File: config.mk
export PLATFORM = ihp-sg13g2
export DESIGN_NAME = mem_port_arbiter
export DESIGN_NICKNAME = d
export VERILOG_FILES = /design/src/rtl/mem_arb_pkg.sv /design/src/rtl/arb_lat_counter.sv /design/src/rtl/mem_port_arbiter.sv
export SDC_FILE = /design/constraint.sdc
export NUM_CORES = 1
export LEC_CHECK = 0
export ABC_AREA = 1
export BUFFER_PORTS_ARGS = -buffer_cell sg13g2_buf_2
export CORE_MARGIN = 25
export CORE_UTILIZATION = 40
export DETAILED_ROUTE_END_ITERATION = 10
export HOLD_SLACK_MARGIN = 0.06
export PLACE_DENSITY = 0.78
export SLEW_MARGIN = 20
export SYNTH_ARGS = -nofsm -noshare
export SYNTH_HDL_FRONTEND = slang
export SYNTH_SLANG_ARGS = --single-unit
export TNS_END_PERCENT = 100
File: constraint.sdc
create_clock -name clock -period 1.19 [get_ports clock]
set_clock_uncertainty 0.1 [all_clocks]
set_input_delay 0.238 -clock clock [delete_from_list [all_inputs] [get_ports clock]]
set_output_delay 0.238 -clock clock [all_outputs]
set_load 0.03 [all_outputs]
File: src/rtl/mem_arb_pkg.sv
// Shared types and constants for the unified memory port arbiter.
// The latency counter width is derived from the configured read latency.
package mem_arb_pkg;

    typedef enum logic [2:0] {
        IDLE,
        RD_WAIT,
        WR,
        RESP,
        ERR
    } arb_state_t;

    typedef enum logic {
        REQ_IF,
        REQ_D
    } req_id_t;

    localparam logic [63:0] IF_ALIGN_MASK = 64'h3;
    localparam logic [63:0] D_ALIGN_MASK  = 64'h7;

    localparam int unsigned STARVE_W = 4;

    function automatic int unsigned lat_cnt_width(input int unsigned lat);
        return $clog2(lat + 1);
    endfunction

endpackage

File: src/rtl/arb_lat_counter.sv
// Loadable down-counter with zero flag, used to wait out the memory read latency.
module arb_lat_counter #(
    parameter int unsigned Width = 3
) (
    input  logic             clock,
    input  logic             reset,
    input  logic             load_i,
    input  logic [Width-1:0] load_val_i,
    input  logic             dec_i,
    output logic [Width-1:0] cnt_o,
    output logic             zero_o
);

    logic [Width-1:0] cnt_q, cnt_d;

    always_comb begin
        cnt_d = cnt_q;
        if (load_i) begin
            cnt_d = load_val_i;
        end else if (dec_i && (cnt_q != '0)) begin
            cnt_d = cnt_q - Width'(1);
        end
    end

    always_ff @(posedge clock or negedge reset) begin
        if (!reset) begin
            cnt_q <= '0;
        end else begin
            cnt_q <= cnt_d;
        end
    end

    assign cnt_o  = cnt_q;
    assign zero_o = (cnt_q == '0);

endmodule

File: src/rtl/mem_port_arbiter.sv
// Arbitrates the fetch and load/store paths onto one shared 64-bit memory,
// sequencing each access over the fixed read latency and pulsing ready on completion.
module mem_port_arbiter
    import mem_arb_pkg::*;
#(
    parameter int unsigned MEM_LAT    = 1,
    parameter int unsigned STARVE_MAX = 4
) (
    input  logic        clock,
    input  logic        reset,
    input  logic        if_req,
    input  logic [63:0] if_addr,
    output logic        if_ready,
    output logic [31:0] if_rdata,
    output logic        if_err,
    input  logic        d_req,
    input  logic        d_we,
    input  logic [63:0] d_addr,
    input  logic [63:0] d_wdata,
    output logic        d_ready,
    output logic [63:0] d_rdata,
    output logic        d_err,
    output logic [63:0] mem_raddr,
    output logic [63:0] mem_waddr,
    output logic [63:0] mem_wdata,
    output logic        mem_wr,
    input  logic [63:0] mem_rdata,
    output logic        busy
);

    localparam int unsigned CntW = lat_cnt_width(MEM_LAT);
    localparam logic [CntW-1:0] LatLoad = CntW'(MEM_LAT);
    localparam logic [STARVE_W-1:0] StarveMax = STARVE_W'(STARVE_MAX);

    arb_state_t          state_q, state_d;
    req_id_t             req_q, req_d;
    logic                we_q, we_d;
    logic [63:0]         wdata_q, wdata_d;
    logic [63:0]         raddr_q, raddr_d;
    logic [63:0]         waddr_q, waddr_d;
    logic [31:0]         if_rdata_q, if_rdata_d;
    logic [63:0]         d_rdata_q, d_rdata_d;
    logic [STARVE_W-1:0] starve_q, starve_d;

    logic            cnt_load;
    logic            cnt_dec;
    logic [CntW-1:0] cnt;
    logic            cnt_zero;

    arb_lat_counter #(
        .Width (CntW)
    ) u_lat_counter (
        .clock      (clock),
        .reset      (reset),
        .load_i     (cnt_load),
        .load_val_i (LatLoad),
        .dec_i      (cnt_dec),
        .cnt_o      (cnt),
        .zero_o     (cnt_zero)
    );

    logic fetch_forced;
    assign fetch_forced = if_req && (starve_q == StarveMax);

    always_comb begin
        state_d    = state_q;
        req_d      = req_q;
        we_d       = we_q;
        wdata_d    = wdata_q;
        raddr_d    = raddr_q;
        waddr_d    = waddr_q;
        if_rdata_d = if_rdata_q;
        d_rdata_d  = d_rdata_q;
        starve_d   = starve_q;
        cnt_load   = 1'b0;
        cnt_dec    = 1'b0;

        unique case (state_q)
            IDLE: begin
                if (!if_req) begin
                    starve_d = '0;
                end
                if (d_req && !fetch_forced) begin
                    req_d   = REQ_D;
                    we_d    = d_we;
                    wdata_d = d_wdata;
                    // fetch_forced is false here, so starve_q < StarveMax when if_req is high
                    if (if_req) begin
                        starve_d = starve_q + STARVE_W'(1);
                    end
                    if ((d_addr & D_ALIGN_MASK) != 64'h0) begin
                        state_d = ERR;
                    end else if (d_we) begin
                        waddr_d = d_addr;
                        state_d = WR;
                    end else begin
                        raddr_d  = d_addr;
                        cnt_load = 1'b1;
                        state_d  = RD_WAIT;
                    end
                end else if (if_req) begin
                    req_d    = REQ_IF;
                    we_d     = 1'b0;
                    starve_d = '0;
                    if ((if_addr & IF_ALIGN_MASK) != 64'h0) begin
                        state_d = ERR;
                    end else begin
                        raddr_d  = if_addr;
                        cnt_load = 1'b1;
                        state_d  = RD_WAIT;
                    end
                end
            end
            RD_WAIT: begin
                cnt_dec = !cnt_zero;
                // Capture on the edge that takes the counter from 1 to 0.
                if ((cnt == CntW'(1)) || cnt_zero) begin
                    if (req_q == REQ_IF) begin
                        if_rdata_d = raddr_q[2] ? mem_rdata[63:32] : mem_rdata[31:0];
                    end else begin
                        d_rdata_d = mem_rdata;
                    end
                    state_d = RESP;
                end
            end
            WR: begin
                state_d = RESP;
            end
            RESP: begin
                state_d = IDLE;
            end
            ERR: begin
                state_d = IDLE;
            end
            default: begin
                state_d = IDLE;
            end
        endcase
    end

    always_ff @(posedge clock or negedge reset) begin
        if (!reset) begin
            state_q    <= IDLE;
            req_q      <= REQ_IF;
            we_q       <= 1'b0;
            wdata_q    <= '0;
            raddr_q    <= '0;
            waddr_q    <= '0;
            if_rdata_q <= '0;
            d_rdata_q  <= '0;
            starve_q   <= '0;
        end else begin
            state_q    <= state_d;
            req_q      <= req_d;
            we_q       <= we_d;
            wdata_q    <= wdata_d;
            raddr_q    <= raddr_d;
            waddr_q    <= waddr_d;
            if_rdata_q <= if_rdata_d;
            d_rdata_q  <= d_rdata_d;
            starve_q   <= starve_d;
        end
    end

    logic done;
    assign done = (state_q == RESP) || (state_q == ERR);

    assign busy      = (state_q != IDLE);
    assign mem_wr    = (state_q == WR) && we_q;
    assign mem_raddr = raddr_q;
    assign mem_waddr = waddr_q;
    assign mem_wdata = wdata_q;
    assign if_rdata  = if_rdata_q;
    assign d_rdata   = d_rdata_q;
    assign if_ready  = done && (req_q == REQ_IF);
    assign d_ready   = done && (req_q == REQ_D);
    assign if_err    = (state_q == ERR) && (req_q == REQ_IF);
    assign d_err     = (state_q == ERR) && (req_q == REQ_D);

endmodule

Word level (Yosys, flattened, before mapping). Index checks and enable logic that the tools add are counted.

Mux-type cells: 17. Equality and inequality tests: 9. Bitwise gates (word level): 2. Reduce and logical (&&, ||, !) cells: 21. Add/subtract/negate cells: 1.

Operators with widths (count): 64-bit 2-to-1 mux (5); 64-bit nonzero test (2); 32-bit 2-to-1 mux (1); 3-bit 2-to-1 mux (4); 4-bit 2-to-1 mux (2); 2-bit AND reduction (4); 1-bit logical AND (7); 3-bit by 2-bit equality test with 1-bit output (second input constant) (2); 2-bit != test (second input constant) (3); 3-bit one-hot mux with 2 select lines (1); 5-bit AND reduction (1); 4-bit by 1-bit adder with 4-bit output (second input constant) (1); 4-bit by 3-bit equality test with 1-bit output (second input constant) (1); 4-bit AND reduction (1); 3-bit by 1-bit equality test with 1-bit output (second input constant) (1); 3-bit equality test (second input constant) (1); 3-bit zero test (1); 1-bit 2-to-1 mux (3); 3-bit != test (second input constant) (1); 3-bit nonzero test (1); 2-bit 2-to-1 mux (1); 1-bit NOT (2); 2-bit nonzero test (1); 2-bit OR reduction (1); 2 further kinds (2).

Output and inout bits: 294. Input port bits: 261. Word-level logic and storage cells: 59. Register bits after elaboration: 297.

Depth between registers and ports, before layout. Gate-level depths: netlist of run 1.

Depth in word-level cells: 6. Gate-level depth with buffers: 13. Depth with buffers taken out: 10.

By module. A second synthesis of run 1 with hierarchy kept.

Cell total of the unflattened synthesis: 1188. Area, all modules: 23959.2 um^2.

Modules (own cells, without submodules): mem_port_arbiter (times used 1, seq. area each 14549.7 um^2, cells each 1181, area an instance 23866.6 um^2); arb_lat_counter (times used 1, seq. area each 49.0 um^2, cells each 7, area an instance 92.5 um^2).

Worst setup path after synthesis of run 1. Ideal clock, no wire load.

Path type: register to register. From: register state_q[2]. To: register raddr_q[10] (netlist: mem_raddr[10]). Slack: -0.116 ns. Path buffers: 3. Data arrival time: 1.088 ns. Stages on the path, launching flop included: 12. Cells stage by stage: dfrbpq_1 nor2_2 nand2_2 inv_4 o21ai_1 nor2_2 buf_8 nand2_2 buf_8 buf_16 nand2_2 nand2_2.

Longest elaborated chain between the ends: 2.

Ends and longest elaborated chain: start: declaration (line mem_port_arbiter.sv:35) `arb_state_t state_q, state_d;`; start signal: assignment (line mem_port_arbiter.sv:153) `state_q <= state_d;`; 3-bit zero test (line mem_port_arbiter.sv:78) `unique case (state_q)`; 5-bit AND reduction (no source line); end signal: assignment (line mem_port_arbiter.sv:157) `raddr_q <= raddr_d;`; end: declaration (line mem_port_arbiter.sv:39) `logic [63:0] raddr_q, raddr_d;`.

Every way passes these cells. A chain may end at the register's enable or synchronous reset.

Final worst setup path of run 1.
From: register starve_q[0]. To: register wdata_q[14] (netlist: mem_wdata[14]).

Longest elaborated chain between the ends: 5.

Ends and longest elaborated chain: start: declaration (line mem_port_arbiter.sv:43) `logic [STARVE_W-1:0] starve_q, starve_d;`; start signal: assignment (line mem_port_arbiter.sv:161) `starve_q <= starve_d;`; 4-bit by 3-bit equality test with 1-bit output (line mem_port_arbiter.sv:63) `assign fetch_forced = if_req && (starve_q == StarveMax);`; 1-bit logical AND (line mem_port_arbiter.sv:63); 1-bit zero test (line mem_port_arbiter.sv:83) `if (d_req && !fetch_forced) begin`; 1-bit logical AND (line mem_port_arbiter.sv:83); 2-bit AND reduction (no source line); end signal: assignment (line mem_port_arbiter.sv:156) `wdata_q <= wdata_d;`; end: declaration (line mem_port_arbiter.sv:38) `logic [63:0] wdata_q, wdata_d;`.

Every way passes these cells.

==> reports/qor.yml, run 1 <==
area_growth_pct: 62.5
synth_area_leaders: "dfrbpq_1 60%, mux2_1 9.7%, o21ai_1 7.2%"
ys_seq_area_share_pct: 60.5
ctsHtreeMaxLevel: 3
wl_per_cell_um: 40.1
nWellTaps: 0
r2r_slack_ns: -0.35
clkPwrFrac_pct: 17.5
viasPerCell: 6.25
routed_wl_um: 90100
wl_metal2_um: 45900
ys_warn_count: 1
placedCellCount: 1960
initialDrtViolationCount: 1426
die_w_um: 295
yosys-top-cells-count: "297 x dfrbpq_1, 204 x nand2_1, 190 x o21ai_1, 128 x mux2_1, 120 x nand2_2"
worst-setup-path-type: "reg2reg"
cp.arrival_ns: 1.61
dp_hpwl_um: 58800
ant_nets: 0
period_needed_ns: 1.54
p_switching_mw: 15.7
drv_fanout: 0
cp-start-kind: "register"
portBuffers: 554
setup_viol: 298
crit_path_top_delay_cell: "dfrbpq_2"
avgSynthCellArea_um2: 19.5
diodes: 0
post-place-ws_ns: -0.755
p_total_mw: 49.5
p_comb_share_pct: 38.1
clk_latency_ns: 0.31
vdd_drop_max_v: 0.0189
numClockSinks: 297
metal3_length_um: 37800
min_path_type: "in2reg"
antenna_found_initial: 0
clock_path_buffers: 3
worstPathMaxFanout: 7
final_cells: 2249
grt_usage_pct: 12.1
synth_cell_type_count: 21
grt_overflow: 0
worst_slew_pin_slew_ns: 0.201
cp_common_cell: "buf_8"
crit_buf_inv: 6
crit_required_ns: 1.26
pwr-share-seq_pct: 44.4
worst_setup_path_end_kind: "register"
setup_tns_ns: -63.69
fmax_mhz: 648
grt_max_degree: 9
final_hold_viol_count: 0
vias: 14064
wl_metal4_um: 6270
grt_pass1_vias: 13450
netlist_area_mm2: 0.0241
tritoncts: "done"
p_leak_nw: 1760
clkTransAtPathRegs_ns: 0.03
fp.dieH_um: 295
p_int_mw: 33.7
violations: "setup timing"
synth_top_area_share_pct: 60.5
initial_core_util_pct: 40.6
ys_seq_elements: 297
cp_top_family: "buffers and inverters"
synth-main-ff-cell: "dfrbpq_1"
slew-limit-headroom_pct: 92.0
power_density_mw_per_mm2: 1270
utilization_pct: 66.0
drc: 0
synth_top_area_cell: "dfrbpq_1"
placementRows: 64
clockRootBuffer: "buf_8"
syn_inst: 1233
slowest_delay_ns: 0.19
place.gp.congestion: 0.630
setup_slack_ns: -0.353
syn-num-nets: 1494
dieArea_mm2: 0.0872
p_sw_share_pct: 31.8
nNetsFinal: 2508
cts_buffers: 47
period_share_pct: 130
path_cells: "nor2_2 > nand3_1 > nand2_2 > buf_8 > buf_2 > nor2_2 > buf_2 > buf_8 > buf_16 > buf_8 > mux2_1"
maxCapViolCount: 0
status: "finished with violations"
io_pins: 555
rsz0062_at_grt: "true"
drv_slew: 0
grt_pass1_wl_um: 118000
core-area_mm2: 0.0592
synth_most_common_cell: "dfrbpq_1"
drive_gt1_share_pct: 44.6
firstDrtPassIters: 5
## placed cells by master, fill, tap and decap left out, types with 5 or more instances in the layout
| master | netlist | routed |
|---|---|---|
| a21oi_1 | 6 | 5 |
| buf_4 | 4 | 9 |
| dfrbpq_1 | 297 | 292 |
| nor2_1 | 14 | 5 |
| nand3_1 | 70 | 70 |
| nand2_1 | 204 | 152 |
| nor2_2 | 4 | 13 |
| buf_1 | 20 | 108 |
| o21ai_1 | 190 | 190 |
| dlygate4sd3_1 | 0 | 187 |
| buf_8 | 14 | 95 |
| dfrbpq_2 | 0 | 5 |
| buf_2 | 35 | 603 |
| inv_1 | 105 | 103 |
| nand2_2 | 120 | 172 |
| mux2_1 | 128 | 127 |
| buf_16 | 6 | 92 |
## power by group through the flow
| stage | Sequential, mW | Clock (mW) | Combinational (mW) |
|---|---|---|---|
| after floorplan | 25.2 | 0 | 5.10 |
| after global placement | 21.6 | 0 | 15.1 |
| after detailed placement | 21.7 | 0 | 15.4 |
| after CTS | 21.7 | 8.55 | 16.3 |
| after global routing | 22.3 | 9.03 | 19.7 |
| final | 21.9 | 8.66 | 18.9 |
## metal layers
metal | global-route usage, % | vias up | share of wire [%]
Metal1 | - | 6313 | -
Metal2 | 30.1 | 6878 | 51
Metal3 | 18.5 | 865 | 42
Metal4 | 0.954 | 8 | 7.0
Metal5 | 0.0233 | - | 0.14
## worst reg2reg max path: stages (launching register included)
cell,delay (ns)
dfrbpq_2,0.19
nor2_2,0.09
nand3_1,0.18
nand2_2,0.10
buf_8,0.09
buf_2,0.08
nor2_2,0.05
buf_2,0.08
buf_8,0.09
buf_16,0.09
buf_8,0.08
mux2_1,0.17
## registers in the layout (all words and copies together), names as in the netlist, 3 cells and up
signal,count
d_rdata,64
mem_raddr,64
mem_waddr,64
mem_wdata,64
if_rdata,32
starve_q,4
state_q,3
## metrics by stage
step	cell area, um2	hold slack [ns]
2_1_floorplan	24400	0.167
3_3_place_gp	31000	0.165
3_5_place_dp	31100	0.169
4_1_cts	37100	0.0761
5_1_grt	39100	0.0826
6_report	39100	0.0868
## kinds of logic (layout without fill, tap and decap cells)
family                 count (synthesis)  after routing  synth area share, %
AND/OR/NAND/NOR                      425            425                 15.3
flip-flops                           297            297                 60.5
AO/OA/AOI/OAI                        197            197                 7.44
buffers and inverters                186           1202                 7.12
multiplexers                         128            128                 9.65
## path summary, 6_finish.rpt
path / depth (start not counted) / start / end
min reg2reg: 1 / mem_waddr[1] / mem_waddr[1]
min: 3 / d_addr[56] / mem_waddr[56]
max reg2reg: 11 / starve_q[0] / mem_wdata[14]
max: 11 / starve_q[0] / mem_wdata[14]
min in group asynchronous: 2 / reset / mem_raddr[18]
max in group asynchronous: 5 / reset / d_rdata[52]
## final cells by class
type / instances / area [um2]
fillers: 2355 / 20100
flip-flops and latches: 297 / 14600
repair buffers: 1044 / 13800
multi-input cells: 750 / 8050
clock buffers: 50 / 2070
inverters: 107 / 621
clock inverters: 1 / 5.44
## what timing repair did
item | CTS | global route
setup buffers | 20 | 33
hold buffers | 187 | 0
pin swaps | 20 | 22
setup endpoints to repair | 207 | 271
resized for setup | 104 | 183
endpoints found under the hold margin | 187 | 0
(Power assumes the default switching activity.)
==> inputs of run 2 (changes only) <==
--- a/config.mk
+++ b/config.mk
@@ -11,5 +11,4 @@
 export CORE_UTILIZATION = 40
 export DETAILED_ROUTE_END_ITERATION = 10
-export HOLD_SLACK_MARGIN = 0.06
 export PLACE_DENSITY = 0.78
 export SLEW_MARGIN = 20
@@ -17,3 +16,2 @@
 export SYNTH_HDL_FRONTEND = slang
 export SYNTH_SLANG_ARGS = --single-unit
-export TNS_END_PERCENT = 100
==> constraint.sdc (replaced) <==
create_clock -name clock -period 1.19 [get_ports clock]
set_clock_uncertainty 0.1 [all_clocks]
set_input_delay 0.2975 -clock clock [delete_from_list [all_inputs] [get_ports clock]]
set_output_delay 0.2975 -clock clock [all_outputs]
set_load 0.03 [all_outputs]
==> reports/qor.yml, run 2 (same netlist as run 1, synthesis figures left out) <==
area_growth_pct: 47.4  # was 62.5%
vdd_drop_max_v: 0.0286  # was 0.0189 V
placementRows: 64  # unchanged
die_w_um: 295  # unchanged
drc: 0  # unchanged
grt_usage_pct: 10.2  # was 12.1%
diodes: 0  # unchanged
place.gp.congestion: 0.622  # was 0.630
worstPathMaxFanout: 8  # was 7
grt_overflow: 0  # unchanged
initialDrtViolationCount: 741  # was 1426
slowest_delay_ns: 0.19  # about the same
grt_pass1_wl_um: 100000  # was 118000 um
status: "finished with violations"  # unchanged
worst-setup-path-type: "reg2reg"  # unchanged
grt_pass1_vias: 12160  # was 13450
initial_core_util_pct: 40.6  # unchanged
crit_required_ns: 1.28  # was 1.26 ns
routed_wl_um: 72300  # was 90100 um
p_leak_nw: 1860  # was 1760 nW
crit_path_top_delay_cell: "dfrbpq_2"  # unchanged
seq_area_mm2: 0.0146  # about the same
antenna_found_initial: 0  # unchanged
drv_fanout: 0  # unchanged
portBuffers: 554  # unchanged
worst_setup_path_end_kind: "register"  # unchanged
maxCapViolCount: 0  # unchanged
min_path_type: "in2reg"  # unchanged
p_int_mw: 32.9  # was 33.7 mW
viasPerCell: 5.79  # was 6.25
core-area_mm2: 0.0592  # unchanged
hold_ws_ns: 0.0773  # was 0.0868 ns
slew-limit-headroom_pct: 90.4  # was 92.0%
vias: 11810  # was 14064
cp-start-kind: "register"  # unchanged
power_density_mw_per_mm2: 1340  # was 1270 mW/mm2
dpl_cell_area_mm2: 0.0310  # was 0.0311 mm2
worst_slew_pin_slew_ns: 0.240  # was 0.201 ns
violations: "setup timing"  # unchanged
io_pins: 555  # unchanged
p_comb_share_pct: 36.4  # was 38.1%
pwr-share-seq_pct: 45.5  # was 44.4%
drive_gt1_share_pct: 47.9  # was 44.6%
utilization_pct: 59.9  # was 66.0%
cts_buffers: 47  # unchanged
cts_hold_buf: 0  # was 187
clockRootBuffer: "buf_8"  # unchanged
nNetsFinal: 2299  # was 2508
setup_viol: 198  # was 298
p_sw_share_pct: 30.6  # was 31.8%
ctsHtreeMaxLevel: 3  # unchanged
nWellTaps: 0  # unchanged
fmax_mhz: 716  # was 648 MHz
grt_max_degree: 9  # unchanged
tritoncts: "done"  # unchanged
fin_area_mm2: 0.0355  # was 0.0391 mm2
dp_hpwl_um: 57500  # was 58800 um
final_common_cell: "buf_2"  # unchanged
clkPwrFrac_pct: 18.1  # was 17.5%
r2r-start: "starve_q[1]"  # was starve_q[0]
cp.arrival_ns: 1.48  # was 1.61 ns
drv_slew: 0  # unchanged
layout_common_cells: "610 x buf_2, 291 x dfrbpq_1, 190 x o21ai_1"  # was 603 x buf_2, 292 x dfrbpq_1, 190 x o21ai_1
period_needed_ns: 1.40  # was 1.54 ns
fillers: 2845  # was 2355
ant_nets: 0  # unchanged
setup_slack_ns: -0.206  # was -0.353 ns
post-place-ws_ns: -0.563  # was -0.755 ns
numClockSinks: 297  # unchanged
fp.dieH_um: 295  # unchanged
rsz0062_at_grt: "true"  # unchanged
wl_per_cell_um: 35.4  # was 40.1 um
clk_latency_ns: 0.31  # about the same
clkTransAtPathRegs_ns: 0.03  # about the same
setup_tns_ns: -26.98  # was -63.69 ns
clock_path_buffers: 3  # unchanged
p_switching_mw: 14.5  # was 15.7 mW
path_cells: "nor2_2 > nand3_1 > nand2_2 > buf_2 > nor2_2 > nor2_2 > buf_8 > nand2_2 > buf_8 > buf_16 > nand2_2 > nand2_2"  # was nor2_2 > nand3_1 > nand2_2 > buf_8 > buf_2 > nor2_2 > buf_2 > buf_8 > buf_16 > buf_8 > mux2_1
period_share_pct: 117  # was 130%
cp_common_cell: "nand2_2"  # was buf_8
final_hold_viol_count: 0  # unchanged
firstDrtPassIters: 5  # unchanged
min_from: "d_wdata[13]"  # was d_addr[56]
multi_input_area_mm2: 0.00797  # was 0.00805 mm2
crit_start: "starve_q[1]"  # was starve_q[0]
dieArea_mm2: 0.0872  # unchanged
==> run 2: changes by cell type in the layout (fill, tap and decap cells not counted), moves of 19 or more <==
| cell | before | now |
|---|---|---|
| buf_1 | 108 | 89 |
| dlygate4sd3_1 | 187 | 0 |
| nand2_1 | 152 | 174 |
| nand2_2 | 172 | 150 |
==> run 2: power by group through the flow <==
stage,Clock [mW],Combinational [mW],Sequential (mW)
2_1_floorplan,0,5.06,25.2
3_3_place_gp,0,15.2,21.4
3_5_place_dp,0,15.4,21.5
4_1_cts,8.61,16.8,21.5
5_1_grt,9.01,18.1,21.9
6_report,8.57,17.2,21.6
==> run 2: repair_timing <==
action | in CTS | in global routing
setup buffers | 25 | 12
setup endpoints to repair | 203 | 221
gates resized for setup | 154 | 100
pin swaps | 26 | 24
==> run 2: final timing paths <==
path | end | slack [ns] | cells past startpoint
setup / recovery | mem_raddr[46] | -0.21 | 12
hold / removal | mem_wdata[13] | 0.08 | 2
setup reg to reg | mem_raddr[46] | -0.21 | 12
hold reg to reg | mem_raddr[1] | 0.18 | 1
max in group asynchronous | mem_waddr[14] | 0.24 | 5
min in group asynchronous | mem_wdata[17] | 0.27 | 3
==> run 2: per-layer routing <==
layer | track usage (%) | wire (um)
Metal2 | 24.1 | 36600
Metal5 | 0 | 0
Metal3 | 17.1 | 33000
Metal4 | 0.363 | 2650
==> run 2: worst max-delay path: cells and delay by family (launching register included) <==
| kind | cells | cell delay (ns) |
|---|---|---|
| flops | 1 | 0.19 |
| simple gates | 8 | 0.56 |
| buf+inv | 4 | 0.42 |
==> run 2: through the flow <==
step,instances,total power [mW]
finish,2040,47.4
CTS,2035,46.9
global route,2040,49.0
floorplan,1233,30.3
detailed placement,1961,37.0
global placement,1958,36.6
==> run 2: area by class of cell <==
type,count,share of cell area [%]
clock buffers,50,5.84
clock inverters,1,0.0154
inverters,107,1.74
multi-input cells,750,22.5
flip-flops and latches,297,41.1
repair buffers,835,28.8
==> inputs of run 3 (changes only) <==
- CORE_MARGIN: 25 -> 35
- PLACE_DENSITY: 0.78 -> 0.76
- clock period: 1.19 -> 1.8 ns (I/O delays scaled with it)
==> reports/qor.yml, run 3 (same netlist as run 1, synthesis figures left out) <==
status: "finished clean"  # was finished with violations
core-area_mm2: 0.0592  # unchanged
slew-limit-headroom_pct: 90.1  # was 90.4%
p_leak_nw: 1960  # was 1860 nW
firstDrtPassIters: 4  # was 5
place.gp.congestion: 0.645  # was 0.622
power_density_mw_per_mm2: 932  # was 1340 mW/mm2
period_share_pct: 88.9
cts.repair_timing.setup_buffer_count: 0  # was 25
grt_pass1_vias: 11882  # was 12160
setup_viol: 0  # was 198
grt_pass1_wl_um: 101000  # was 100000 um
clock_path_buffers: 3  # unchanged
tritoncts: "done"  # unchanged
ctsHtreeMaxLevel: 3  # unchanged
drive_gt1_share_pct: 41.2  # was 47.9%
area_growth_pct: 33.5  # was 47.4%
post-place-ws_ns: -0.0579  # was -0.563 ns
placementRows: 64  # unchanged
crit_path_top_delay_cell: "dfrbpq_1"  # was dfrbpq_2
fmax_mhz: 625
p_switching_mw: 9.35  # was 14.5 mW
r2r_slack_ns: 0.27  # was -0.21 ns
antenna_found_initial: 0  # unchanged
maxCapViolCount: 0  # unchanged
nWellTaps: 0  # unchanged
numClockSinks: 297  # unchanged
pwr-share-seq_pct: 47.4  # was 45.5%
io_pins: 555  # unchanged
drc: 0  # unchanged
p_sw_share_pct: 31.2  # was 30.6%
grt_overflow: 0  # unchanged
p_int_mw: 20.6  # was 32.9 mW
cp.arrival_ns: 1.05  # was 1.48 ns
path_cells: "inv_1 > nand3_1 > nor2b_1 > nor2_1 > buf_2"  # was nor2_2 > nand3_1 > nand2_2 > buf_2 > nor2_2 > nor2_2 > buf_8 > nand2_2 > buf_8 > buf_16 > nand2_2 > nand2_2
dpl_cell_area_mm2: 0.0301  # was 0.0310 mm2
drv_slew: 0  # unchanged
initial_core_util_pct: 40.6  # unchanged
placedCellCount: 1910  # was 1961
fillers: 3143  # was 2845
wl_per_cell_um: 37.7  # was 35.4 um
final_hold_viol_count: 0  # unchanged
final_cells: 1961  # was 2040
diodes: 0  # unchanged
die_w_um: 315  # was 295 um
setup_tns_ns: 0  # was -26.98 ns
fin_area_mm2: 0.0321  # was 0.0355 mm2
nNetsFinal: 2220  # was 2299
layout_common_cells: "592 x buf_2, 297 x dfrbpq_1, 204 x nand2_1"  # was 610 x buf_2, 291 x dfrbpq_1, 190 x o21ai_1
dieArea_mm2: 0.0994  # was 0.0872 mm2
clkTransAtPathRegs_ns: 0.03  # about the same
p_total_mw: 29.9  # was 47.4 mW
cp-start-kind: "register"  # unchanged
setup_slack_ns: 0.200  # was -0.206 ns
vias: 11316  # was 11810
seq_area_mm2: 0.0145  # was 0.0146 mm2
viasPerCell: 5.77  # was 5.79
crit_required_ns: 1.25  # was 1.28 ns
multi_input_area_mm2: 0.00780  # was 0.00797 mm2
cts_buffers: 47  # unchanged
min_path_type: "reg2reg"  # was in2reg
grt_usage_pct: 9.28  # was 10.2%
dp_hpwl_um: 62900  # was 57500 um
slowest_delay_ns: 0.19  # about the same
routed_wl_um: 74000  # was 72300 um
initialDrtViolationCount: 522  # was 741
ant_nets: 0  # unchanged
worst_slew_pin_slew_ns: 0.247  # was 0.240 ns
final_common_cell: "buf_2"  # unchanged
period_needed_ns: 1.60
clkPwrFrac_pct: 18.8  # was 18.1%
rsz0062_at_grt: "false"  # was true
worst_setup_path_end_kind: "primary output"  # was register
cts_resized: 0  # was 154
worst-setup-path-type: "reg2out"  # was reg2reg
fp.dieH_um: 315  # was 295 um
vdd_drop_max_v: 0.0378  # was 0.0286 V
clockRootBuffer: "buf_8"  # unchanged
cts_hold_buf: 0  # unchanged
drv_fanout: 0  # unchanged
p_comb_share_pct: 33.8  # was 36.4%
grt_max_degree: 9  # unchanged
clk_latency_ns: 0.31  # about the same
portBuffers: 554  # unchanged
worstPathMaxFanout: 4  # was 8
==> run 3: worst paths after layout <==
kind                         startpoint       endpoint  cells after the start
min                        mem_raddr[0]   mem_raddr[0]                      1
max reg2reg                 starve_q[0]  mem_raddr[48]                      9
max in group asynchronous         reset    d_rdata[52]                      4
max                          state_q[0]       if_ready                      5
min reg2reg                mem_raddr[0]   mem_raddr[0]                      1
min in group asynchronous         reset   mem_raddr[1]                      3
==> run 3: through the flow <==
stage,hold slack (ns),util (%)
2_1_floorplan,0.167,-
3_3_place_gp,0.168,50.8
3_5_place_dp,0.170,50.8
4_1_cts,0.179,54.3
5_1_grt,0.184,54.3
6_report,0.175,54.3
==> run 3: critical path: cells and delay by family, from the launching register on <==
family	cells	cell delay, ns
buffers and inverters	2	0.21
and+or+nand+nor	3	0.33
DFF	1	0.19
==> run 3: layer usage <==
| metal | GRT usage, % | wire length (um) | vias up |
|---|---|---|---|
| Metal2 | 20.9 | 36000 | 5419 |
| Metal1 | - | - | 5719 |
| Metal3 | 16.4 | 36600 | 174 |
| Metal4 | 0.227 | 1360 | 4 |
| Metal5 | 0.0380 | 109 | - |
==> run 3: power groups by stage <==
stage          clock network (mW)  logic [mW]  registers [mW]
4_1_cts                      5.66        10.2            14.2
6_report                     5.62        10.1            14.2
3_3_place_gp                    0        10.0            14.2
2_1_floorplan                   0        3.26            16.7
3_5_place_dp                    0        10.1            14.2
5_1_grt                      5.91        10.7            14.4
==> run 3: layout make-up <==
| class | count | area share (%) |
|---|---|---|
| clock buffer | 50 | 6.45 |
| clock inverter | 1 | 0.0169 |
| inverter | 107 | 1.84 |
| multi-input combinational | 750 | 24.3 |
| sequential | 297 | 45.3 |
| timing repair buffer | 756 | 22.2 |
